[src/rtl/mini_src_pkg.sv]
// mini_src_pkg: shared constants for the Mini SRC control unit.
//   state_t   - control-step encoding (S_RST, T0..T7, S_HALT)
//   iclass_t  - instruction classes produced by mini_src_opdec
//   OP_*      - opcode field values (ir[31:27])
//   ALU_*     - ALU operation selects driven on alu_control
package mini_src_pkg;

  typedef enum logic [3:0] {
    S_RST, S_T0, S_T1, S_T2, S_T3, S_T4, S_T5, S_T6, S_T7, S_HALT
  } state_t;

  typedef enum logic [3:0] {
    C_LD, C_LDI, C_ST, C_ALU, C_IMM, C_MULDIV, C_BR, C_JR, C_NOP, C_HALT, C_ILL
  } iclass_t;

  localparam logic [4:0] OP_LD       = 5'b00000;
  localparam logic [4:0] OP_LDI      = 5'b00001;
  localparam logic [4:0] OP_ST       = 5'b00010;
  localparam logic [4:0] OP_ADD      = 5'b00011;
  localparam logic [4:0] OP_SUB      = 5'b00100;
  localparam logic [4:0] OP_AND      = 5'b00101;
  localparam logic [4:0] OP_OR       = 5'b00110;
  localparam logic [4:0] OP_ALU_LAST = 5'b01010;
  localparam logic [4:0] OP_ADDI     = 5'b01011;
  localparam logic [4:0] OP_ANDI     = 5'b01100;
  localparam logic [4:0] OP_ORI      = 5'b01101;
  localparam logic [4:0] OP_MUL      = 5'b01110;
  localparam logic [4:0] OP_DIV      = 5'b01111;
  localparam logic [4:0] OP_BR       = 5'b10010;
  localparam logic [4:0] OP_JR       = 5'b10011;
  localparam logic [4:0] OP_NOP      = 5'b11001;
  localparam logic [4:0] OP_HALT     = 5'b11010;

  // Register ALU ops use their opcode as the ALU select; INC sits in an unused slot.
  localparam logic [4:0] ALU_NONE = 5'b00000;
  localparam logic [4:0] ALU_ADD  = OP_ADD;
  localparam logic [4:0] ALU_AND  = OP_AND;
  localparam logic [4:0] ALU_OR   = OP_OR;
  localparam logic [4:0] ALU_INC  = 5'b10100;

  // Immediate forms reuse the ALU operation of their register counterpart.
  function automatic logic [4:0] imm_base_op(input logic [4:0] op);
    case (op)
      OP_ADDI: return ALU_ADD;
      OP_ANDI: return ALU_AND;
      default: return ALU_OR;
    endcase
  endfunction

endpackage

[src/rtl/mini_src_ctrl_if.sv]
// mini_src_ctrl_if: control bus between the Mini SRC control unit and datapath.
//   ir, con_ff, mem_rdy         - status into the controller
//   Pout..ConIn                 - one-bit datapath strobes
//   alu_control                 - ALU operation select
//   Run, Illegal                - executing / sticky undecodable-opcode flag
//   modport master = controller, modport slave = datapath
interface mini_src_ctrl_if;
  import mini_src_pkg::*;

  logic [31:0] ir;
  logic        con_ff, mem_rdy;
  logic        Pout, MARen, MDRen, Read, Write, MDRout, IRen, Pen;
  logic        Gra, Grb, Grc, Rin, Rout, BAout, Cout, Yen;
  logic        ZLOen, ZHIen, ZLOout, ZHIout, HIen, LOen, ConIn;
  logic [4:0]  alu_control;
  logic        Run, Illegal;

  modport master (
    input  ir, con_ff, mem_rdy,
    output Pout, MARen, MDRen, Read, Write, MDRout, IRen, Pen,
           Gra, Grb, Grc, Rin, Rout, BAout, Cout, Yen,
           ZLOen, ZHIen, ZLOout, ZHIout, HIen, LOen, ConIn,
           alu_control, Run, Illegal
  );

  modport slave (
    output ir, con_ff, mem_rdy,
    input  Pout, MARen, MDRen, Read, Write, MDRout, IRen, Pen,
           Gra, Grb, Grc, Rin, Rout, BAout, Cout, Yen,
           ZLOen, ZHIen, ZLOout, ZHIout, HIen, LOen, ConIn,
           alu_control, Run, Illegal
  );
endinterface

[src/rtl/mini_src_opdec.sv]
// mini_src_opdec: combinational opcode -> instruction class decoder.
//   opcode - ir[31:27]
//   iclass - instruction class (C_ILL for anything undecodable)
// Option: MINI_SRC_CTRL_MULDIV_EN makes mul/div decode as C_MULDIV; otherwise illegal.
module mini_src_opdec
  import mini_src_pkg::*;
(
  input  logic [4:0] opcode,
  output iclass_t    iclass
);

  always_comb begin
    iclass = C_ILL;
    case (opcode) inside
      OP_LD:                  iclass = C_LD;
      OP_LDI:                 iclass = C_LDI;
      OP_ST:                  iclass = C_ST;
      [OP_ADD:OP_ALU_LAST]:   iclass = C_ALU;
      [OP_ADDI:OP_ORI]:       iclass = C_IMM;
`ifdef MINI_SRC_CTRL_MULDIV_EN
      OP_MUL, OP_DIV:         iclass = C_MULDIV;
`endif
      OP_BR:                  iclass = C_BR;
      OP_JR:                  iclass = C_JR;
      OP_NOP:                 iclass = C_NOP;
      OP_HALT:                iclass = C_HALT;
      default:                iclass = C_ILL;
    endcase
  end

endmodule

[src/rtl/mini_src_ctrl.sv]
// mini_src_ctrl: Moore control-step FSM for the Mini SRC processor.
//   clk - clock, rising edge
//   clr - asynchronous active-low reset
//   bus - mini_src_ctrl_if.master (ir/con_ff/mem_rdy in, strobes/alu_control/Run/Illegal out)
// Option: MINI_SRC_CTRL_MULDIV_EN enables the mul/div sequence (see mini_src_opdec).
module mini_src_ctrl
  import mini_src_pkg::*;
(
  input  logic            clk,
  input  logic            clr,
  mini_src_ctrl_if.master bus
);

  state_t     state, nxt;
  iclass_t    iclass;
  logic       illegal_q, set_illegal, rst_sync_n;
  logic [4:0] opcode;

  assign opcode = bus.ir[31:27];

  mini_src_opdec u_opdec (.opcode(opcode), .iclass(iclass));

  // clr asserts immediately; its release is retimed by one edge so the first
  // S_RST -> T0 step never races the deassertion.
  always_ff @(posedge clk or negedge clr) begin
    if (!clr) rst_sync_n <= 1'b0;
    else      rst_sync_n <= 1'b1;
  end

  always_ff @(posedge clk or negedge rst_sync_n) begin
    if (!rst_sync_n) begin
      state     <= S_RST;
      illegal_q <= 1'b0;
    end else begin
      state <= nxt;
      if (set_illegal) illegal_q <= 1'b1;
    end
  end

  always_comb begin
    nxt         = state;
    set_illegal = 1'b0;
    case (state)
      S_RST: nxt = S_T0;
      S_T0:  nxt = S_T1;
      S_T1:  if (bus.mem_rdy) nxt = S_T2;
      S_T2:  nxt = S_T3;
      S_T3:
        case (iclass)
          C_JR, C_NOP: nxt = S_T0;
          C_HALT:      nxt = S_HALT;
          C_ILL: begin
            nxt         = S_HALT;
            set_illegal = 1'b1;
          end
          default:     nxt = S_T4;
        endcase
      S_T4:  nxt = S_T5;
      // A not-taken branch skips T6 entirely, keeping T6 outputs a pure function of state.
      S_T5:
        case (iclass)
          C_LD, C_ST, C_MULDIV: nxt = S_T6;
          C_BR:                 nxt = bus.con_ff ? S_T6 : S_T0;
          default:              nxt = S_T0;
        endcase
      S_T6:
        case (iclass)
          C_LD:    if (bus.mem_rdy) nxt = S_T7;
          C_ST:    nxt = S_T7;
          default: nxt = S_T0;
        endcase
      S_T7:  if (iclass != C_ST || bus.mem_rdy) nxt = S_T0;
      S_HALT: nxt = S_HALT;
      default: nxt = S_RST;
    endcase
  end

  always_comb begin
    bus.Pout = 1'b0;   bus.MARen = 1'b0;  bus.MDRen = 1'b0;  bus.Read = 1'b0;
    bus.Write = 1'b0;  bus.MDRout = 1'b0; bus.IRen = 1'b0;   bus.Pen = 1'b0;
    bus.Gra = 1'b0;    bus.Grb = 1'b0;    bus.Grc = 1'b0;    bus.Rin = 1'b0;
    bus.Rout = 1'b0;   bus.BAout = 1'b0;  bus.Cout = 1'b0;   bus.Yen = 1'b0;
    bus.ZLOen = 1'b0;  bus.ZHIen = 1'b0;  bus.ZLOout = 1'b0; bus.ZHIout = 1'b0;
    bus.HIen = 1'b0;   bus.LOen = 1'b0;   bus.ConIn = 1'b0;
    bus.alu_control = ALU_NONE;
    bus.Run     = (state != S_RST) && (state != S_HALT);
    bus.Illegal = illegal_q;
    case (state)
      S_T0: begin
        bus.Pout = 1'b1; bus.MARen = 1'b1; bus.ZLOen = 1'b1; bus.alu_control = ALU_INC;
      end
      S_T1: begin
        bus.ZLOout = 1'b1; bus.Pen = 1'b1; bus.Read = 1'b1; bus.MDRen = 1'b1;
      end
      S_T2: begin
        bus.MDRout = 1'b1; bus.IRen = 1'b1;
      end
      S_T3:
        case (iclass)
          C_LD, C_LDI, C_ST:   begin bus.Grb = 1'b1; bus.BAout = 1'b1; bus.Yen = 1'b1; end
          C_ALU, C_IMM, C_MULDIV: begin bus.Grb = 1'b1; bus.Rout = 1'b1; bus.Yen = 1'b1; end
          C_BR: begin bus.Gra = 1'b1; bus.Rout = 1'b1; bus.ConIn = 1'b1; end
          C_JR: begin bus.Gra = 1'b1; bus.Rout = 1'b1; bus.Pen = 1'b1; end
          default: ;
        endcase
      S_T4:
        case (iclass)
          C_LD, C_LDI, C_ST: begin
            bus.Cout = 1'b1; bus.ZLOen = 1'b1; bus.alu_control = ALU_ADD;
          end
          C_ALU: begin
            bus.Grc = 1'b1; bus.Rout = 1'b1; bus.ZLOen = 1'b1; bus.alu_control = opcode;
          end
          C_IMM: begin
            bus.Cout = 1'b1; bus.ZLOen = 1'b1; bus.alu_control = imm_base_op(opcode);
          end
          C_MULDIV: begin
            bus.Grc = 1'b1; bus.Rout = 1'b1; bus.ZLOen = 1'b1; bus.ZHIen = 1'b1;
            bus.alu_control = opcode;
          end
          C_BR: begin bus.Pout = 1'b1; bus.Yen = 1'b1; end
          default: ;
        endcase
      S_T5:
        case (iclass)
          C_LD, C_ST:          begin bus.ZLOout = 1'b1; bus.MARen = 1'b1; end
          C_LDI, C_ALU, C_IMM: begin bus.ZLOout = 1'b1; bus.Gra = 1'b1; bus.Rin = 1'b1; end
          C_MULDIV:            begin bus.ZLOout = 1'b1; bus.LOen = 1'b1; end
          C_BR: begin
            bus.Cout = 1'b1; bus.ZLOen = 1'b1; bus.alu_control = ALU_ADD;
          end
          default: ;
        endcase
      S_T6:
        case (iclass)
          C_LD:     begin bus.Read = 1'b1; bus.MDRen = 1'b1; end
          C_ST:     begin bus.Gra = 1'b1; bus.Rout = 1'b1; bus.MDRen = 1'b1; end
          C_MULDIV: begin bus.ZHIout = 1'b1; bus.HIen = 1'b1; end
          C_BR:     begin bus.ZLOout = 1'b1; bus.Pen = 1'b1; end
          default: ;
        endcase
      S_T7:
        case (iclass)
          C_LD:    begin bus.MDRout = 1'b1; bus.Gra = 1'b1; bus.Rin = 1'b1; end
          C_ST:    bus.Write = 1'b1;
          default: ;
        endcase
      default: ;
    endcase
  end

endmodule

[src/flat_wrapper.sv]
// flat-port wrapper written by rule: the top's interface ports become plain ports
module mini_src_ctrl_flat import mini_src_pkg::*;
  (clk, clr, bus_ir, bus_con_ff, bus_mem_rdy, bus_Pout, bus_MARen, bus_MDRen, bus_Read, bus_Write, bus_MDRout, bus_IRen, bus_Pen, bus_Gra, bus_Grb, bus_Grc, bus_Rin, bus_Rout, bus_BAout, bus_Cout, bus_Yen, bus_ZLOen, bus_ZHIen, bus_ZLOout, bus_ZHIout, bus_HIen, bus_LOen, bus_ConIn, bus_alu_control, bus_Run, bus_Illegal);
  mini_src_ctrl_if bus_i ();
  input  logic clk;
  input  logic clr;
  input wire logic [$bits(bus_i.ir)-1:0] bus_ir;
  input wire logic [$bits(bus_i.con_ff)-1:0] bus_con_ff;
  input wire logic [$bits(bus_i.mem_rdy)-1:0] bus_mem_rdy;
  output wire logic [$bits(bus_i.Pout)-1:0] bus_Pout;
  output wire logic [$bits(bus_i.MARen)-1:0] bus_MARen;
  output wire logic [$bits(bus_i.MDRen)-1:0] bus_MDRen;
  output wire logic [$bits(bus_i.Read)-1:0] bus_Read;
  output wire logic [$bits(bus_i.Write)-1:0] bus_Write;
  output wire logic [$bits(bus_i.MDRout)-1:0] bus_MDRout;
  output wire logic [$bits(bus_i.IRen)-1:0] bus_IRen;
  output wire logic [$bits(bus_i.Pen)-1:0] bus_Pen;
  output wire logic [$bits(bus_i.Gra)-1:0] bus_Gra;
  output wire logic [$bits(bus_i.Grb)-1:0] bus_Grb;
  output wire logic [$bits(bus_i.Grc)-1:0] bus_Grc;
  output wire logic [$bits(bus_i.Rin)-1:0] bus_Rin;
  output wire logic [$bits(bus_i.Rout)-1:0] bus_Rout;
  output wire logic [$bits(bus_i.BAout)-1:0] bus_BAout;
  output wire logic [$bits(bus_i.Cout)-1:0] bus_Cout;
  output wire logic [$bits(bus_i.Yen)-1:0] bus_Yen;
  output wire logic [$bits(bus_i.ZLOen)-1:0] bus_ZLOen;
  output wire logic [$bits(bus_i.ZHIen)-1:0] bus_ZHIen;
  output wire logic [$bits(bus_i.ZLOout)-1:0] bus_ZLOout;
  output wire logic [$bits(bus_i.ZHIout)-1:0] bus_ZHIout;
  output wire logic [$bits(bus_i.HIen)-1:0] bus_HIen;
  output wire logic [$bits(bus_i.LOen)-1:0] bus_LOen;
  output wire logic [$bits(bus_i.ConIn)-1:0] bus_ConIn;
  output wire logic [$bits(bus_i.alu_control)-1:0] bus_alu_control;
  output wire logic [$bits(bus_i.Run)-1:0] bus_Run;
  output wire logic [$bits(bus_i.Illegal)-1:0] bus_Illegal;
  assign bus_i.ir = bus_ir;
  assign bus_i.con_ff = bus_con_ff;
  assign bus_i.mem_rdy = bus_mem_rdy;
  assign bus_Pout = bus_i.Pout;
  assign bus_MARen = bus_i.MARen;
  assign bus_MDRen = bus_i.MDRen;
  assign bus_Read = bus_i.Read;
  assign bus_Write = bus_i.Write;
  assign bus_MDRout = bus_i.MDRout;
  assign bus_IRen = bus_i.IRen;
  assign bus_Pen = bus_i.Pen;
  assign bus_Gra = bus_i.Gra;
  assign bus_Grb = bus_i.Grb;
  assign bus_Grc = bus_i.Grc;
  assign bus_Rin = bus_i.Rin;
  assign bus_Rout = bus_i.Rout;
  assign bus_BAout = bus_i.BAout;
  assign bus_Cout = bus_i.Cout;
  assign bus_Yen = bus_i.Yen;
  assign bus_ZLOen = bus_i.ZLOen;
  assign bus_ZHIen = bus_i.ZHIen;
  assign bus_ZLOout = bus_i.ZLOout;
  assign bus_ZHIout = bus_i.ZHIout;
  assign bus_HIen = bus_i.HIen;
  assign bus_LOen = bus_i.LOen;
  assign bus_ConIn = bus_i.ConIn;
  assign bus_alu_control = bus_i.alu_control;
  assign bus_Run = bus_i.Run;
  assign bus_Illegal = bus_i.Illegal;
  mini_src_ctrl u_core (.clk(clk), .clr(clr), .bus(bus_i));
endmodule
[config.mk]
export PLATFORM = ihp-sg13g2
export DESIGN_NAME = mini_src_ctrl_flat
export DESIGN_NICKNAME = d
export VERILOG_FILES = /design/src/rtl/mini_src_pkg.sv /design/src/rtl/mini_src_ctrl_if.sv /design/src/rtl/mini_src_opdec.sv /design/src/rtl/mini_src_ctrl.sv /design/src/flat_wrapper.sv
export SDC_FILE = /design/constraint.sdc
export NUM_CORES = 1
export LEC_CHECK = 0
export BUFFER_PORTS_ARGS = -buffer_cell sg13g2_buf_2
export CAP_MARGIN = 10
export CORE_AREA = 20 20 84 87
export DETAILED_ROUTE_END_ITERATION = 7
export DIE_AREA = 0 0 104 107
export GPL_ROUTABILITY_DRIVEN = 1
export GPL_TIMING_DRIVEN = 0
export PLACE_DENSITY = 0.88
export SETUP_SLACK_MARGIN = 0.02
export SLEW_MARGIN = 20
export SYNTH_ARGS = -nofsm -noshare
export SYNTH_HDL_FRONTEND = slang
export SYNTH_SLANG_ARGS = --single-unit
export TNS_END_PERCENT = 20
[constraint.sdc]
create_clock -name clk -period 1 [get_ports clk]
set_input_delay 0.15 -clock clk [delete_from_list [all_inputs] [get_ports clk]]
set_output_delay 0.15 -clock clk [all_outputs]
set_load 0.1 [all_outputs]
[ihp-sg13g2_excerpts/config.mk]
# Excerpt of ihp-sg13g2/config.mk
# The design's config.mk overrides what is set with ?=.
export DONT_USE_CELLS += \
sg13g2_lgcp_1 \
sg13g2_sighold \
sg13g2_slgcp_1 \
sg13g2_dfrbp_2
export IO_PLACER_V ?= Metal2
export IO_PLACER_H ?= Metal3
export CORE_MARGIN ?= 17.5
export PLACE_DENSITY ?= 0.65
export MIN_ROUTING_LAYER    ?= Metal2
export MAX_ROUTING_LAYER    ?= Metal5
[ihp-sg13g2_excerpts/tech.lef]
# Excerpt of ihp-sg13g2/lef/sg13g2_tech.lef
LAYER Metal2
  TYPE ROUTING ;
  DIRECTION VERTICAL ;
  PITCH 0.48 ;
  WIDTH 0.20 ;
END Metal2
LAYER Metal3
  TYPE ROUTING ;
  DIRECTION HORIZONTAL ;
  PITCH 0.42 ;
  WIDTH 0.20 ;
END Metal3
LAYER Metal4
  TYPE ROUTING ;
  DIRECTION VERTICAL ;
  PITCH 0.48 ;
  WIDTH 0.20 ;
END Metal4
LAYER Metal5
  TYPE ROUTING ;
  DIRECTION HORIZONTAL ;
  PITCH 0.42 ;
  WIDTH 0.20 ;
END Metal5
# Excerpt of ihp-sg13g2/lef/sg13g2_stdcell.lef
SITE CoreSite
  CLASS CORE ;
  SIZE 0.48 BY 3.78 ;
END CoreSite
[ihp-sg13g2_excerpts/setRC.tcl]
# Excerpt of ihp-sg13g2/setRC.tcl
# Resistance in kohm and capacitance in pF, per um of wire. Final timing uses extracted values instead.
set_layer_rc -layer Metal2 -resistance 2.53519E-03 -capacitance 1.69121E-04
set_layer_rc -layer Metal3 -resistance 1.54329E-03 -capacitance 1.82832E-04
set_layer_rc -layer Metal4 -resistance 6.31424E-04 -capacitance 1.66454E-04
set_layer_rc -layer Metal5 -resistance 6.84051E-04 -capacitance 8.57431E-05
set_wire_rc -signal -resistance 2.07259E-03 -capacitance 1.73072E-04
set_wire_rc -clock -resistance 2.48603E-03 -capacitance 1.44812E-04
[ihp-sg13g2_excerpts/cells.lib]
/* An excerpt, not the whole library; the values are those that the flow read. It holds, for a
   selection of cell families, the type with the most instances after synthesis of the first run.
   Some cells of the worst setup path after layout of the first run are included. Delay tables are
   given for some arcs of that path, cut to the rows and columns near its slews and loads. Of an
   arc's conditions, only those that set its delay on the path are kept. Other cells, attributes and
   tables are omitted. */
/* ihp-sg13g2/lib/sg13g2_stdcell_typ_1p20V_25C.lib */
library (sg13g2_stdcell_typ_1p20V_25C) {
  delay_model : table_lookup;
  capacitive_load_unit (1,pf);
  leakage_power_unit : "1pW";
  time_unit : "1ns";
  voltage_unit : "1V";
  nom_temperature : 25;
  nom_voltage : 1.2;
  operating_conditions (sg13g2_stdcell_typ_1p20V_25C) {
    process : 1;
    temperature : 25;
    voltage : 1.2;
  }
  lu_table_template (TIMING_DELAY_7x7ds1) {
    variable_1 : input_net_transition;
    variable_2 : total_output_net_capacitance;
  }
  cell (sg13g2_a21oi_1) {
    area : 9.072;
    cell_leakage_power : 114.477;
    pin (Y) {
      direction : "output";
      function : "!((A1*A2)+B1)";
      max_capacitance : 0.3;
    }
    pin (A1) {
      direction : "input";
      capacitance : 0.00301392;
      rise_capacitance : 0.00298592;
      fall_capacitance : 0.00304192;
    }
    pin (A2) {
      direction : "input";
      capacitance : 0.00304949;
      rise_capacitance : 0.00309582;
      fall_capacitance : 0.00300316;
    }
    pin (B1) {
      direction : "input";
      capacitance : 0.00287829;
      rise_capacitance : 0.0029488;
      fall_capacitance : 0.00280779;
    }
  }
  cell (sg13g2_a22oi_1) {
    area : 10.8486;
    pin (Y) {
      direction : "output";
      function : "!((A1*A2)+(B1*B2))";
      max_capacitance : 0.3;
      timing () {
        related_pin : "B1";
        timing_sense : negative_unate;
        timing_type : combinational;
        when : "(A1 * !A2)";
        cell_rise (TIMING_DELAY_7x7ds1) {
          index_1 ("0.0186, 0.0966, 0.174");
          index_2 ("0.001, 0.0234");
          values ( \
            "0.0570122, 0.189285", \
            "0.0875936, 0.225227", \
            "0.108453, 0.259634" \
          );
        }
      }
    }
    pin (A1) {
      direction : "input";
      capacitance : 0.00310361;
      rise_capacitance : 0.00308057;
      fall_capacitance : 0.00312665;
    }
    pin (A2) {
      direction : "input";
      capacitance : 0.00309569;
      rise_capacitance : 0.00314706;
      fall_capacitance : 0.00304433;
    }
    pin (B1) {
      direction : "input";
      capacitance : 0.00303787;
      rise_capacitance : 0.00317505;
      fall_capacitance : 0.0029007;
    }
    pin (B2) {
      direction : "input";
      capacitance : 0.00301539;
      rise_capacitance : 0.00307879;
      fall_capacitance : 0.002952;
    }
  }
  cell (sg13g2_buf_4) {
    area : 14.5152;
    pin (X) {
      direction : "output";
      function : "A";
      max_capacitance : 1.2;
      timing () {
        related_pin : "A";
        timing_sense : positive_unate;
        timing_type : combinational;
        cell_rise (TIMING_DELAY_7x7ds1) {
          index_1 ("0.0186, 0.0966, 0.174");
          index_2 ("0.001, 0.0936");
          values ( \
            "0.0708627, 0.146472", \
            "0.112562, 0.189354", \
            "0.142069, 0.221334" \
          );
        }
      }
    }
    pin (A) {
      direction : "input";
      capacitance : 0.00370215;
      rise_capacitance : 0.0038592;
      fall_capacitance : 0.00354511;
    }
  }
  cell (sg13g2_buf_8) {
    area : 23.5872;
    pin (X) {
      direction : "output";
      function : "A";
      max_capacitance : 2.4;
      timing () {
        related_pin : "A";
        timing_sense : positive_unate;
        timing_type : combinational;
        cell_rise (TIMING_DELAY_7x7ds1) {
          index_1 ("0.0186, 0.0966");
          index_2 ("0.001, 0.1872");
          values ( \
            "0.0558704, 0.128711", \
            "0.0936785, 0.167695" \
          );
        }
      }
    }
    pin (A) {
      direction : "input";
      capacitance : 0.00856578;
      rise_capacitance : 0.00870885;
      fall_capacitance : 0.00842272;
    }
  }
  cell (sg13g2_nand2_2) {
    area : 10.8864;
    pin (Y) {
      direction : "output";
      function : "!(A*B)";
      max_capacitance : 0.6;
      timing () {
        related_pin : "B";
        timing_sense : negative_unate;
        timing_type : combinational;
        cell_rise (TIMING_DELAY_7x7ds1) {
          index_1 ("0.0966, 0.174");
          index_2 ("0.001, 0.0468, 0.078");
          values ( \
            "0.0487727, 0.133504, 0.17829", \
            "0.0611994, 0.168046, 0.21761" \
          );
        }
      }
    }
    pin (A) {
      direction : "input";
      capacitance : 0.00559162;
      rise_capacitance : 0.00568422;
      fall_capacitance : 0.00549903;
    }
    pin (B) {
      direction : "input";
      capacitance : 0.00571313;
      rise_capacitance : 0.00595231;
      fall_capacitance : 0.00547395;
    }
  }
  cell (sg13g2_nand3_1) {
    area : 9.072;
    pin (Y) {
      direction : "output";
      function : "!(A*B*C)";
      max_capacitance : 0.3;
      timing () {
        related_pin : "C";
        timing_sense : negative_unate;
        timing_type : combinational;
        cell_fall (TIMING_DELAY_7x7ds1) {
          index_1 ("0.0966, 0.174");
          index_2 ("0.001, 0.0234, 0.039");
          values ( \
            "0.0828929, 0.223763, 0.317191", \
            "0.099889, 0.250183, 0.344842" \
          );
        }
      }
    }
    pin (A) {
      direction : "input";
      capacitance : 0.00287977;
      rise_capacitance : 0.00291574;
      fall_capacitance : 0.0028438;
    }
    pin (B) {
      direction : "input";
      capacitance : 0.00300949;
      rise_capacitance : 0.00311491;
      fall_capacitance : 0.00290407;
    }
    pin (C) {
      direction : "input";
      capacitance : 0.00297917;
      rise_capacitance : 0.00310025;
      fall_capacitance : 0.00285809;
    }
  }
  cell (sg13g2_nor2_1) {
    area : 7.2576;
    cell_leakage_power : 82.9235;
    pin (Y) {
      direction : "output";
      function : "!(A+B)";
      max_capacitance : 0.3;
    }
    pin (A) {
      direction : "input";
      capacitance : 0.00304068;
      rise_capacitance : 0.00301218;
      fall_capacitance : 0.00306918;
    }
    pin (B) {
      direction : "input";
      capacitance : 0.00291906;
      rise_capacitance : 0.00299277;
      fall_capacitance : 0.00284534;
    }
  }
  cell (sg13g2_o21ai_1) {
    area : 9.072;
    cell_leakage_power : 126.64;
    pin (Y) {
      direction : "output";
      function : "!((A1+A2)*B1)";
      max_capacitance : 0.3;
      timing () {
        related_pin : "B1";
        timing_sense : negative_unate;
        timing_type : combinational;
        when : "(!A1 * A2)";
        cell_fall (TIMING_DELAY_7x7ds1) {
          index_1 ("0.0186, 0.0966");
          index_2 ("0.001, 0.0234, 0.039");
          values ( \
            "0.0305325, 0.125421, 0.189685", \
            "0.0513187, 0.164905, 0.230136" \
          );
        }
      }
    }
    pin (A1) {
      direction : "input";
      capacitance : 0.00337155;
      rise_capacitance : 0.00346418;
      fall_capacitance : 0.00327892;
    }
    pin (A2) {
      direction : "input";
      capacitance : 0.0033406;
      rise_capacitance : 0.00352754;
      fall_capacitance : 0.00315366;
    }
    pin (B1) {
      direction : "input";
      capacitance : 0.00320963;
      rise_capacitance : 0.00329962;
      fall_capacitance : 0.00311964;
    }
  }
}
Word-level counts from Yosys, hierarchy flattened
Cells that the tools add are included.
Storage, ports and cells
  register bits after elaboration: 6
  latch bits: 0
  bits in writable memories: 0
  bits in read-only memories: 0
  input bits: 36
  memories: 0
Operators by class
  add/subtract/negate cells: 0
  multiply operators: 0
  div/mod/pow operators: 0
  order comparisons: 4
  equal/unequal tests: 32
  shift operators: 0
  muxes and demuxes: 58
  bitwise operators: 0
  reductions and logical operators: 20
Operators by type and width (count)
  two-way mux 4 bit: 10
  one-hot mux 4 bit (10 select lines): 1
  equality test 4 x 3 -> 1 bit (second input constant): 8
  one-hot mux 5 bit (3 select lines): 2
  two-way mux 1 bit: 24
  one-hot mux 4 bit (2 select lines): 3
  equality test 4 bit (second input constant): 5
  equality test 5 bit (second input constant): 4
  equality test 4 x 2 -> 1 bit (second input constant): 4
  one-hot mux 1 bit (2 select lines): 8
  one-hot mux 1 bit (3 select lines): 4
  equality test 5 x 4 -> 1 bit (second input constant): 2
  <= comparator 5 x 4 -> 1 bit (second input constant): 2
  OR reduction 2 bit: 5
  OR reduction 3 bit: 3
  equality test 4 x 1 -> 1 bit (second input constant): 2
  zero test 4 bit: 2
  two-way mux 2 bit: 3
  one-hot mux 3 bit (2 select lines): 1
  OR reduction 6 bit: 1
  equality test 5 x 1 -> 1 bit (second input constant): 1
  equality test 5 x 2 -> 1 bit (second input constant): 1
  >= comparator 5 x 2 -> 1 bit (second input constant): 1
  >= comparator 5 x 4 -> 1 bit (second input constant): 1
  other kinds (14): 16

Depth between registers and ports, before layout
Gate-level depths: netlist of the first run.
  depth after elaboration: 14
  mapped depth: 6

Cells and area by module
A second synthesis of the first run with hierarchy kept.
Second synthesis, totals
  cell total of the unflattened synthesis: 162
  area total of the unflattened synthesis: 1732.6 µm²
By module, submodules not included
  mini_src_ctrl: times used 1, cells an instance 141, area each 1505.8 µm²
  mini_src_opdec: times used 1, cells an instance 21, area each 226.8 µm²

Least setup slack after synthesis of the first run
OpenSTA, ideal clock, no wires.
  path type: register to output
  start point: reg u_core.state[1]
  end point: out bus_MDRout
  arrival: 1.908 ns
  data required time: 0.850 ns
  path slack: -1.058 ns
  stages on the path, launching flop included: 5
  path buffers: 1
  path through: dfrbpq_1 > buf_2 > nand2b_1 > nor3_1 > nand2b_1
On the way
  word-level cells in the longest chain between the ends: 2
Ends and longest elaborated chain
  from (decl): RTL line mini_src_ctrl.sv:14  | state_t state, nxt;
  from (signal assigned): RTL line mini_src_ctrl.sv:35  | state <= nxt;
  equality test 4 bit / equality test 4 x 2 -> 1 bit (equally long branches): RTL line mini_src_ctrl.sv:88  | case (state)
  one-hot mux 1 bit (2 select lines) *: RTL line mini_src_ctrl.sv:88
  to (decl): RTL line flat_wrapper.sv:15  | output wire logic [$bits(bus_i.MDRout)-1:0] bus_MDRout;
Mark *: on every way between the ends. The rest lies on a longest branch, timed or not.

Worst setup path after layout of the first run
  start point: in bus_ir[28]
  end point: out bus_Rout
On the way
  word-level cells in the longest chain between the ends: 14
Ends and longest elaborated chain
  from (decl): RTL line flat_wrapper.sv:7  | input wire logic [$bits(bus_i.ir)-1:0] bus_ir;
  equality test 5 bit (no source line)
  two-way mux 2 bit (2 in series): RTL line mini_src_opdec.sv:14  | case (opcode) inside
  two-way mux 4 bit (6 in series): RTL line mini_src_opdec.sv:14
  two-way mux 4 bit *: RTL line mini_src_opdec.sv:14
  equality test 4 x 2 -> 1 bit (tied with other cells): RTL line mini_src_ctrl.sv:99, mini_src_ctrl.sv:107
  OR reduction 5 bit (no source line) / OR reduction 2 bit (equally long branches)
  two-way mux 1 bit, on equally long branches: RTL line mini_src_ctrl.sv:99, mini_src_ctrl.sv:107
  one-hot mux 1 bit (3 select lines) *: RTL line mini_src_ctrl.sv:88
  to (decl): RTL line flat_wrapper.sv:22  | output wire logic [$bits(bus_i.Rout)-1:0] bus_Rout;
Marked as above.

Cells and area after synthesis of the first run, for the excerpt's cell types
Instances and area
  o21ai_1: count 17, area 154.2 µm²
  a21oi_1: count 15, area 136.1 µm²
  nor2_1: count 15, area 108.9 µm²
  nand3_1: count 8, area 72.6 µm²
  a22oi_1: count 5, area 54.2 µm²
  buf_8: count 1, area 23.6 µm²
  nand2_2: count 1, area 10.9 µm²
  other types (25): count 105, area 1251.9 µm²
  all cells: count 167, area 1812.4 µm²

Worst setup path after layout of the first run, arc by arc
With extracted wires. A load is pins plus wire; the timer also models wire resistance, so a delay can differ from the table's value at that load.
Start of the path
  path type: input to output
  arrival at the input port: 0.1500 ns
Arc by arc
  buf_2: timing arc A to X, transitions rise to rise, wire delay to the input 0.0001 ns, input transition 0.0002 ns, load 0.0195 pF, cell delay 0.0753 ns, arrival at the output 0.2254 ns
  buf_2: timing arc A to X, transitions rise to rise, wire delay to the input 0.0000 ns, input transition 0.0489 ns, load 0.0257 pF, cell delay 0.1084 ns, arrival at the output 0.3339 ns
  buf_8: timing arc A to X, transitions rise to rise, wire delay to the input 0.0005 ns, input transition 0.0625 ns, load 0.0340 pF, cell delay 0.0900 ns, arrival at the output 0.4245 ns
  buf_2: timing arc A to X, transitions rise to rise, wire delay to the input 0.0003 ns, input transition 0.0312 ns, load 0.0188 pF, cell delay 0.0894 ns, arrival at the output 0.5141 ns
  buf_4: timing arc A to X, transitions rise to rise, wire delay to the input 0.0002 ns, input transition 0.0485 ns, load 0.0500 pF, cell delay 0.1267 ns, arrival at the output 0.6410 ns
  o21ai_1: timing arc B1 to Y, transitions rise to fall, wire delay to the input 0.0008 ns, input transition 0.0650 ns, load 0.0078 pF, cell delay 0.0750 ns, arrival at the output 0.7168 ns
  a22oi_1: timing arc B1 to Y, transitions fall to rise, wire delay to the input 0.0001 ns, input transition 0.0664 ns, load 0.0109 pF, cell delay 0.1356 ns, arrival at the output 0.8525 ns
  nand3_1: timing arc C to Y, transitions rise to fall, wire delay to the input 0.0002 ns, input transition 0.1293 ns, load 0.0125 pF, cell delay 0.1644 ns, arrival at the output 1.0170 ns
  nand2_2: timing arc B to Y, transitions fall to rise, wire delay to the input 0.0003 ns, input transition 0.1278 ns, load 0.0130 pF, cell delay 0.0782 ns, arrival at the output 1.0955 ns
  buf_8: timing arc A to X, transitions rise to rise, wire delay to the input 0.0003 ns, input transition 0.0569 ns, load 0.1024 pF, cell delay 0.1134 ns, arrival at the output 1.2092 ns
At the end point
  arrival: 1.2107 ns
  data required time: 0.8500 ns
  path slack: -0.3607 ns

==> results of run 1 <==
## sequential cells by signal (all words and copies together), names as in the netlist
| register | flops |
|---|---|
| u_core.bus.Illegal | 1 |
| u_core.rst_sync_n | 1 |
| u_core.state | 4 |
## stage by stage
| step | total power [mW] | instance area [µm²] |
|---|---|---|
| 2_1_floorplan | 2.363 | 1914 |
| 4_1_cts | 3.769 | 3132 |
| 3_5_place_dp | 2.829 | 2313 |
| 3_3_place_gp | 2.760 | 2205 |
| 5_1_grt | 4.295 | 3373 |
| 6_report | 4.161 | 3373 |
## worst paths after layout
check / startpoint / to / slack, ns / depth (start not counted)
min in group clk: bus_mem_rdy / u_core.state[0] / 0.29 / 3
max in group asynchronous: u_core.rst_sync_n / u_core.state[0] / 0.56 / 0
worst min register to register: u_core.bus.Illegal / u_core.bus.Illegal / 0.31 / 1
worst max register to register: u_core.state[0] / u_core.state[0] / -0.10 / 7
worst min-delay path: clr / u_core.rst_sync_n / 0.16 / 1
worst max-delay path: bus_ir[28] / bus_Rout / -0.36 / 10
## repair_timing
item / in CTS / in global routing
endpoints found under the hold margin: 0 / 0
pin swaps: 21 / 14
setup endpoints to repair: 30 / 29
cloned: 0 / 0
resized for setup: 110 / 25
setup buffers: 8 / 13
## worst register-to-register path: stages (launching register included)
cell	delay, ns
dfrbpq_2	0.20
buf_8	0.08
buf_8	0.07
nand3b_1	0.08
o21ai_1	0.19
buf_2	0.14
nand2_2	0.06
a221oi_1	0.12
## synthesized netlist by cell type, drive strengths merged (2+ instances only)
| master | count |
|---|---|
| o21ai | 17 |
| a221oi | 2 |
| a22oi | 5 |
| nand2b | 12 |
| a21o | 6 |
| nand3 | 8 |
| nor2 | 15 |
| or4 | 2 |
| inv | 5 |
| nor2b | 6 |
| and4 | 2 |
| or2 | 3 |
| nand2 | 15 |
| a21oi | 15 |
| nor4 | 4 |
| nor3 | 3 |
| nand3b | 3 |
| nand4 | 3 |
| and2 | 7 |
| xnor2 | 3 |
| dfrbpq | 6 |
| buf | 20 |
## area by class of cell
type | count | area, µm²
plain buffers | 18 | 263.1
tie cells | 5 | 36.29
inverters | 5 | 30.84
multi-input cells | 134 | 1444
repair buffers | 68 | 1265
flip-flops and latches | 6 | 299.4
fillers | 150 | 729.4
clock buffers | 4 | 34.47
## power by group
group	total [mW]	internal [mW]	switching [mW]
clock network	0.134	0.0703	0.0640
logic	3.53	1.47	2.06
registers	0.499	0.453	0.0464
total	4.16	1.99	2.17
## layer usage
layer	up-vias	GRT usage, %	part of all wire [%]
Metal1	721	-	-
Metal2	793	24.26	44
Metal3	177	10.55	36
Metal4	5	3.131	19
Metal5	-	0	0.46
## cell families after synthesis
kind of cell / count (synthesis)
simple gates: 85
xor+xnor: 3
mux: 1
flops: 6
buf+inv: 25
compound gates: 45
other cells: 2
==> impl_metrics.json, run 1 <==
{
  "timing.critical_path.required_ns": 0.85,
  "dpl.cell_count": 217,
  "synth_top_flop_cell": "dfrbpq_1",
  "syn_to_final_growth_pct": 86.09,
  "metal4WireLength_mm": 1.520,
  "hold_worst_slack_ns": 0.1613,
  "clock_latency_ns": 0.15,
  "synth-simple-area-share_pct": 43.45,
  "detailroute.via_count": 1696,
  "peak_supply_drop_v": 0.006425,
  "timing.slew.headroom_pct": 90.77,
  "grt_start_max_net_pins": 9,
  "fp.dieArea_um2": 11130,
  "detailedRoute.firstPassIterationCount": 4,
  "detailroute.wirelength.metal3_mm": 2.850,
  "min_path_type": "in2async",
  "maxCapViolCount": 0,
  "criticalPathCategory": "in2out",
  "setup_tns_ns": -6.134,
  "row_count": 17,
  "final_cell_mix": "buf_8, buf_1, buf_2",
  "gr-total-overflow": 0,
  "initial_core_util_pct": 44.18,
  "outcome": "finished with violations",
  "clock_tree_from_tritoncts": "done",
  "grt_setup_unrepaired": "yes",
  "failed_checks": "negative setup slack",
  "post_layout_nonfiller_instances": 240,
  "place.gp.congestion": 0.5074,
  "cts-root-to-sink-buffers": 2,
  "timing.final.crit_period_ns": 1.361,
  "synth.top_cell.area_share_pct": 16.22,
  "via_count_of_the_first_global_routing_pass": 1479,
  "most_frequent_cell_on_the_critical_path": "buf_2",
  "synth_top_area_cell": "dfrbpq_1",
  "drive_gt1_share_pct": 47.08,
  "detail_route.drc_violations": 0,
  "kind_of_cell_adding_the_most_delay_to_the_critical_path": "buffers and inverters",
  "antenna_violating_nets_post_route": 0,
  "syn-mean-instance-area_um2": 10.85,
  "worstPathMaxFanout": 8,
  "synth_xor_xnor_area_share_pct": 2.403,
  "worst-endpoint-arrival_ns": 1.21,
  "critical-path-max-stage-delay_ns": 0.16,
  "worst-slew-pin-transition_ns": 0.2314,
  "cts_buffers": 3,
  "clock-root-buffer": "buf_2",
  "yosys-mux-area-fraction_pct": 1.001,
  "setup_viol_count_final": 29,
  "antenna-diode-count": 0,
  "cp.buffers_inverters": 6,
  "timing.final.crit_share_pct": 136.1,
  "taps": 0,
  "finClkSkew_ns": 0.009729,
  "detail_route.vias_per_cell": 7.067,
  "complex_gate_fraction_of_the_synthesized_area_pct": 24.82,
  "nets": 277,
  "detailed_route_wire_length_mm": 7.816,
  "die_w_um": 104,
  "cts_htree_levels": 1,
  "die_height_um": 107,
  "fmax_mhz": 734.9,
  "endpoint_kind": "primary output",
  "cts.sinks": 6,
  "numPortBuffers": 32,
  "layout.cells.most_common": "buf_8",
  "antenna_found_initial": 0,
  "post_synth_instance_area_um2": 1813,
  "timing.final.max_slew_violations": 0,
  "largest_family_of_logic_cells_by_synthesized_area": "simple AND/OR/NAND/NOR gates",
  "cts_hold_repair.buffers": 0,
  "fp.coreArea_um2": 4102,
  "power.density_cell_area_nw_per_um2": 1234,
  "syn-instance-count": 167,
  "metal2_length_mm": 3.409,
  "p_leak_nw": 94.70,
  "cp_slowest_cell": "nand3_1",
  "synth_cell_types": 32,
  "dp.final_hpwl_mm": 4.139,
  "synth-seq-cells": 6,
  "wl_per_cell_um": 32.57,
  "hold_viol_final": 0,
  "max_fanout_violation_count": 0,
  "finalWorstSetupSlack_ns": -0.3607,
  "design.portCount": 66,
  "utilization_pct": 82.22,
  "post_synth_main_area_contributors": "dfrbpq_1, o21ai_1, a21oi_1",
  "yosys_warnings": 1,
  "worstPathCellList": "buf_2, buf_2, buf_8, buf_2, buf_4, o21ai_1, a22oi_1, nand3_1, nand2_2, buf_8",
  "drt-initial-drc-count": 231,
  "grt.total_usage_pct": 8.809,
  "startpoint_type": "input pin",
  "clk_transition_reported_paths_ns": 0.05,
  "grt_pass1_wl_mm": 10.63,
  "dp_slack_ns": -0.4983,
  "proportion_of_synthesized_chip_area_in_sequential_cells_pct": 16.22
}
Note: power is estimated with default switching activity, not from simulation.
==> run 2: changes to the inputs <==
clock period = 1.53 ns   (was 1 ns; I/O delays follow)
==> impl_metrics.json, run 2 (same netlist as run 1, synthesis figures left out) <==
{
  "cts.sinks": 6,
  "design.portCount": 66,
  "grt_start_max_net_pins": 9,
  "power.density_cell_area_nw_per_um2": 790.4,
  "detailroute.via_count": 1377,
  "max_fanout_violation_count": 0,
  "drt-initial-drc-count": 149,
  "die_height_um": 107,
  "peak_supply_drop_v": 0.005011,
  "antenna_violating_nets_post_route": 0,
  "detailedRoute.firstPassIterationCount": 4,
  "maxCapViolCount": 0,
  "setup_tns_ns": 0,
  "largest_register_ffs": 4,
  "timing.final.max_slew_violations": 0,
  "registers.top_by_ff_count": "u_core.state",
  "cts_htree_levels": 1,
  "postPlaceCellArea_um2": 2306,
  "criticalPathCategory": "in2out",
  "clock-root-buffer": "buf_2",
  "gr-total-overflow": 0,
  "min_path_type": "in2async",
  "dp.final_hpwl_mm": 4.144,
  "syn_to_final_growth_pct": 47.55,
  "endpoint_kind": "primary output",
  "cts_hold_repair.buffers": 0,
  "timing.slew.headroom_pct": 91.27,
  "outcome": "completed",
  "hold_viol_final": 0,
  "p_leak_nw": 107.1,
  "fmax_mhz": 678.3,
  "clock_latency_ns": 0.14,
  "grt.total_usage_pct": 6.439,
  "wl_per_cell_um": 23.61,
  "clock_tree_from_tritoncts": "done",
  "grt_pass1_wl_mm": 8.136,
  "fp.coreArea_um2": 4102,
  "numPortBuffers": 32,
  "fp.dieArea_um2": 11130,
  "die_w_um": 104,
  "taps": 0,
  "worst-endpoint-arrival_ns": 1.24,
  "antenna_found_initial": 0,
  "detail_route.drc_violations": 0,
  "detail_route.vias_per_cell": 6.093,
  "antenna-diode-count": 0,
  "via_count_of_the_first_global_routing_pass": 1318,
  "row_count": 17,
  "hold_worst_slack_ns": 0.2422,
  "worstPathMaxFanout": 8,
  "timing.final.crit_period_ns": 1.474,
  "initial_core_util_pct": 44.18,
  "final_area_um2": 2674,
  "final_cell_mix": "buf_2, o21ai_1, buf_8",
  "startpoint_type": "input pin",
  "grt_setup_unrepaired": "yes",
  "cts-root-to-sink-buffers": 2,
  "nets": 264,
  "clk_transition_reported_paths_ns": 0.04,
  "drive_gt1_share_pct": 34.51,
  "cts_buffers": 3,
  "worst-slew-pin-transition_ns": 0.2188,
  "finClkSkew_ns": 0.0007531,
  "setup_viol_count_final": 0,
  "finalPower_mw": 2.114,
  "layout.cells.most_common": "buf_2",
  "place.gp.congestion": 0.5436,
  "detailed_route_wire_length_mm": 5.336,
  "timing.final.crit_share_pct": 96.36,
  "final.fill_count": 247,
  "timing.critical_path.required_ns": 1.30
}
## run 2: cell types whose count changed in the layout (fill, tap and decap cells not counted), sizes merged
cell | before | now
buf | 90 | 76
## run 2: cell type report
type	instances	area (µm²)	share of cell area (%)
plain buffers	20	239.5	8.955
clock buffers	3	27.22	1.018
inverters	5	27.22	1.018
multi-input cells	134	1364	51.02
flip-flops and latches	6	295.7	11.06
tie cells	5	36.29	1.357
repair buffers	53	684.0	25.58
## run 2: path summary, 6_finish.rpt
check	from	endpoint	slack (ns)	depth (start not counted)
setup / recovery	bus_ir[28]	bus_alu_control[1]	0.06	10
hold / removal	clr	u_core.rst_sync_n	0.24	1
setup reg to reg	u_core.state[1]	u_core.state[0]	0.37	6
hold reg to reg	u_core.bus.Illegal	u_core.bus.Illegal	0.28	1
max in group asynchronous	u_core.rst_sync_n	u_core.state[0]	1.12	0
min in group clk	u_core.bus.Illegal	u_core.bus.Illegal	0.28	1
## run 2: routing by layer
metal | wire [µm] | share of wire [%] | GRT usage [%] | vias to the layer above
Metal5 | 0 | 0 | 0 | -
Metal4 | 415 | 7.8 | 0 | 0
Metal3 | 2187 | 41 | 9.275 | 73
Metal2 | 2733 | 51 | 17.82 | 615
Metal1 | - | - | - | 689
## run 2: timing repair
action | CTS | global route
setup buffers | 0 | 6
gates cloned | 0 | 0
resized for setup | 26 | 32
endpoints found under the setup margin | 16 | 18
pin swaps | 4 | 10
## run 2: per-stage QoR
step | util, % | worst slack, ns | instances
2_1_floorplan | - | -0.3709 | 170
3_3_place_gp | 53.56 | -0.01945 | 202
3_5_place_dp | 56.21 | -0.1070 | 217
4_1_cts | 60.11 | -0.006593 | 220
5_1_grt | 65.19 | -0.01829 | 226
6_report | 65.19 | 0.05567 | 226
## run 2: where the power goes
| part | internal (mW) | total, mW | switching [mW] |
|---|---|---|---|
| combinational | 0.556 | 1.73 | 1.17 |
| sequential | 0.293 | 0.314 | 0.0214 |
| clock | 0.0384 | 0.0715 | 0.0330 |
## run 2: critical path, cell delays in order
cell     delay, ns
buf_2         0.07
buf_1         0.10
buf_4         0.13
buf_2         0.09
buf_2         0.13
nor2b_1       0.05
o21ai_1       0.10
a21oi_1       0.05
o21ai_1       0.14
buf_8         0.15
==> run 3: changes to the inputs <==
ABC_AREA = 1   (was default)
CORE_AREA = 20 20 83 86   (was 20 20 84 87)
DIE_AREA = 0 0 103 106   (was 0 0 104 107)
PLACE_DENSITY = 0.82   (was 0.88)
==> impl_metrics.json, run 3 <==
{
  "detailroute.via_count": 996,
  "detailed_route_wire_length_mm": 3.784,
  "cp.buffers_inverters": 4,
  "detailedRoute.firstPassIterationCount": 4,
  "endpoint_kind": "primary output",
  "max_fanout_violation_count": 0,
  "cts_htree_levels": 1,
  "finClkSkew_ns": 0.003554,
  "final.fill_count": 254,
  "syn_to_final_growth_pct": 26.64,
  "proportion_of_synthesized_chip_area_in_sequential_cells_pct": 19.36,
  "numPortBuffers": 34,
  "post_layout_nonfiller_instances": 194,
  "timing.final.crit_share_pct": 92.67,
  "nets": 232,
  "via_count_of_the_first_global_routing_pass": 973,
  "hold_viol_final": 0,
  "initial_core_util_pct": 40.24,
  "worst_reg2reg_path_length_in_cells": 7,
  "min_path_type": "in2async",
  "registers.top_by_ff_count": "u_core.state",
  "yosys_warnings": 1,
  "detail_route.vias_per_cell": 5.134,
  "synth.top_cell.area_share_pct": 19.36,
  "grt_setup_unrepaired": "yes",
  "timing.final.max_slew_violations": 0,
  "worst-endpoint-arrival_ns": 1.19,
  "most_frequent_cells_after_synthesis": "inv_1, nand2_1, nand3_1",
  "cts_buffers": 3,
  "clock-root-buffer": "buf_2",
  "timing.final.crit_period_ns": 1.418,
  "dp.final_hpwl_mm": 3.163,
  "cp_slowest_cell": "dfrbpq_2",
  "worst-slew-pin-transition_ns": 0.2289,
  "wl_per_cell_um": 19.51,
  "p_leak_nw": 121.5,
  "cts-root-to-sink-buffers": 2,
  "post_synth_instance_area_um2": 1519,
  "post_synth_main_area_contributors": "dfrbpq_1, nand2_1, nand3_1",
  "antenna-diode-count": 0,
  "most_frequent_cell_on_the_critical_path": "inv_2",
  "place.gp.congestion": 0.4969,
  "syn-instance-count": 151,
  "drive_gt1_share_pct": 34.02,
  "worstPathCellList": "inv_4, nand2_2, nor3_2, inv_2, nor2_2, inv_2, o21ai_1, buf_4",
  "antenna_found_initial": 0,
  "fp.coreArea_um2": 3774,
  "gr-total-overflow": 0,
  "critical-path-max-stage-delay_ns": 0.22,
  "detail_route.drc_violations": 0,
  "design.portCount": 66,
  "timing.critical_path.depth": 8,
  "criticalPathCategory": "reg2out",
  "kind_of_cell_adding_the_most_delay_to_the_critical_path": "buffers and inverters",
  "power.density_cell_area_nw_per_um2": 887.2,
  "peak_supply_drop_v": 0.004613,
  "setup_viol_count_final": 0,
  "synth_cell_types": 29,
  "grt_pass1_wl_mm": 5.904,
  "antenna_violating_nets_post_route": 0,
  "clock_tree_from_tritoncts": "done",
  "synth_top_area_cell": "dfrbpq_1",
  "synth_top_flop_cell": "dfrbpq_1",
  "syn-mean-instance-area_um2": 10.06,
  "fmax_mhz": 705.3,
  "timing.critical_path.required_ns": 1.30,
  "dpl.cell_count": 188,
  "clk_transition_reported_paths_ns": 0.04,
  "largest_register_ffs": 4,
  "outcome": "completed",
  "synthMostInstantiatedCell": "inv_1",
  "synth-seq-cells": 6,
  "clock_latency_ns": 0.15,
  "drt-initial-drc-count": 58,
  "row_count": 16,
  "setup_tns_ns": 0,
  "grt.total_usage_pct": 4.826,
  "worstPathMaxFanout": 5,
  "cts.sinks": 6,
  "hold_worst_slack_ns": 0.2371,
  "die_w_um": 103,
  "maxCapViolCount": 0,
  "final_cell_mix": "buf_2, nand2_1, inv_1",
  "fp.dieArea_um2": 10920,
  "timing.slew.headroom_pct": 90.87,
  "cts_hold_repair.buffers": 0,
  "grt_start_max_net_pins": 9,
  "startpoint_type": "flop",
  "layout.cells.most_common": "buf_2",
  "taps": 0,
  "die_height_um": 106
}
## run 3: power by group
part | switching [mW] | internal (mW)
Sequential | 0.0578 | 0.305
Clock | 0.0354 | 0.0385
Combinational | 1.02 | 0.250
Total | 1.11 | 0.593
## run 3: repair_timing
item / CTS / global route
setup buffers: 0 / 3
resized for setup: 0 / 1
setup endpoints to repair: 0 / 4
## run 3: final cells by class
| cell class | instances | area [µm²] | area share, % |
|---|---|---|---|
| plain buffers | 4 | 29.03 | 1.509 |
| clock buffers | 3 | 27.22 | 1.415 |
| inverters | 30 | 194.1 | 10.09 |
| multi-input cells | 109 | 1002 | 52.08 |
| flip-flops and latches | 6 | 297.6 | 15.47 |
| tie cells | 5 | 36.29 | 1.887 |
| repair buffers | 37 | 337.5 | 17.55 |
## run 3: worst reg2reg max path, stage by stage, from the launching register on
cell and delay (ns):
dfrbpq_1 0.23, inv_2 0.09, nand2_2 0.09, nor2_2 0.11, inv_1 0.14, nor3_1 0.19
nor2_1 0.08, nor2b_1 0.05
## run 3: worst paths after layout
| check | start | to | slack (ns) |
|---|---|---|---|
| max | u_core.state[3] | bus_alu_control[0] | 0.11 |
| min | clr | u_core.rst_sync_n | 0.24 |
| max reg2reg | u_core.state[1] | u_core.state[3] | 0.43 |
| min reg2reg | u_core.bus.Illegal | u_core.bus.Illegal | 0.32 |
| max in group asynchronous | u_core.rst_sync_n | u_core.state[0] | 1.12 |
| min in group clk | u_core.bus.Illegal | u_core.bus.Illegal | 0.32 |
## run 3: through the flow
step	total power [mW]	instance area, µm²	setup WS [ns]	util (%)
4_1_cts	1.709	1894	0.05330	50.19
3_3_place_gp	1.628	1867	0.1743	49.47
6_report	1.706	1923	0.1121	50.96
5_1_grt	1.793	1923	-0.004636	50.96
3_5_place_dp	1.633	1867	0.1757	49.47
2_1_floorplan	1.388	1559	-0.4596	-
## run 3: cell families (layout without fill, tap and decap cells)
| logic type | Yosys count | in the layout | share of synthesized area (%) |
|---|---|---|---|
| buffers and inverters | 34 | 74 | 14.46 |
| AO/OA/AOI/OAI | 19 | 19 | 12.42 |
| AND/OR/NAND/NOR | 90 | 90 | 52.81 |
| other | 2 | 5 | 0.9559 |
| flip-flops | 6 | 6 | 19.36 |
## run 3: layer usage
| metal | vias to the layer above | share of wire [%] | wire [µm] | global-route usage (%) |
|---|---|---|---|---|
| Metal3 | 18 | 41 | 1542 | 7.077 |
| Metal5 | - | 0 | 0 | 0 |
| Metal4 | 0 | 0.95 | 36 | 0 |
| Metal1 | 566 | - | - | - |
| Metal2 | 412 | 58 | 2205 | 13.15 |
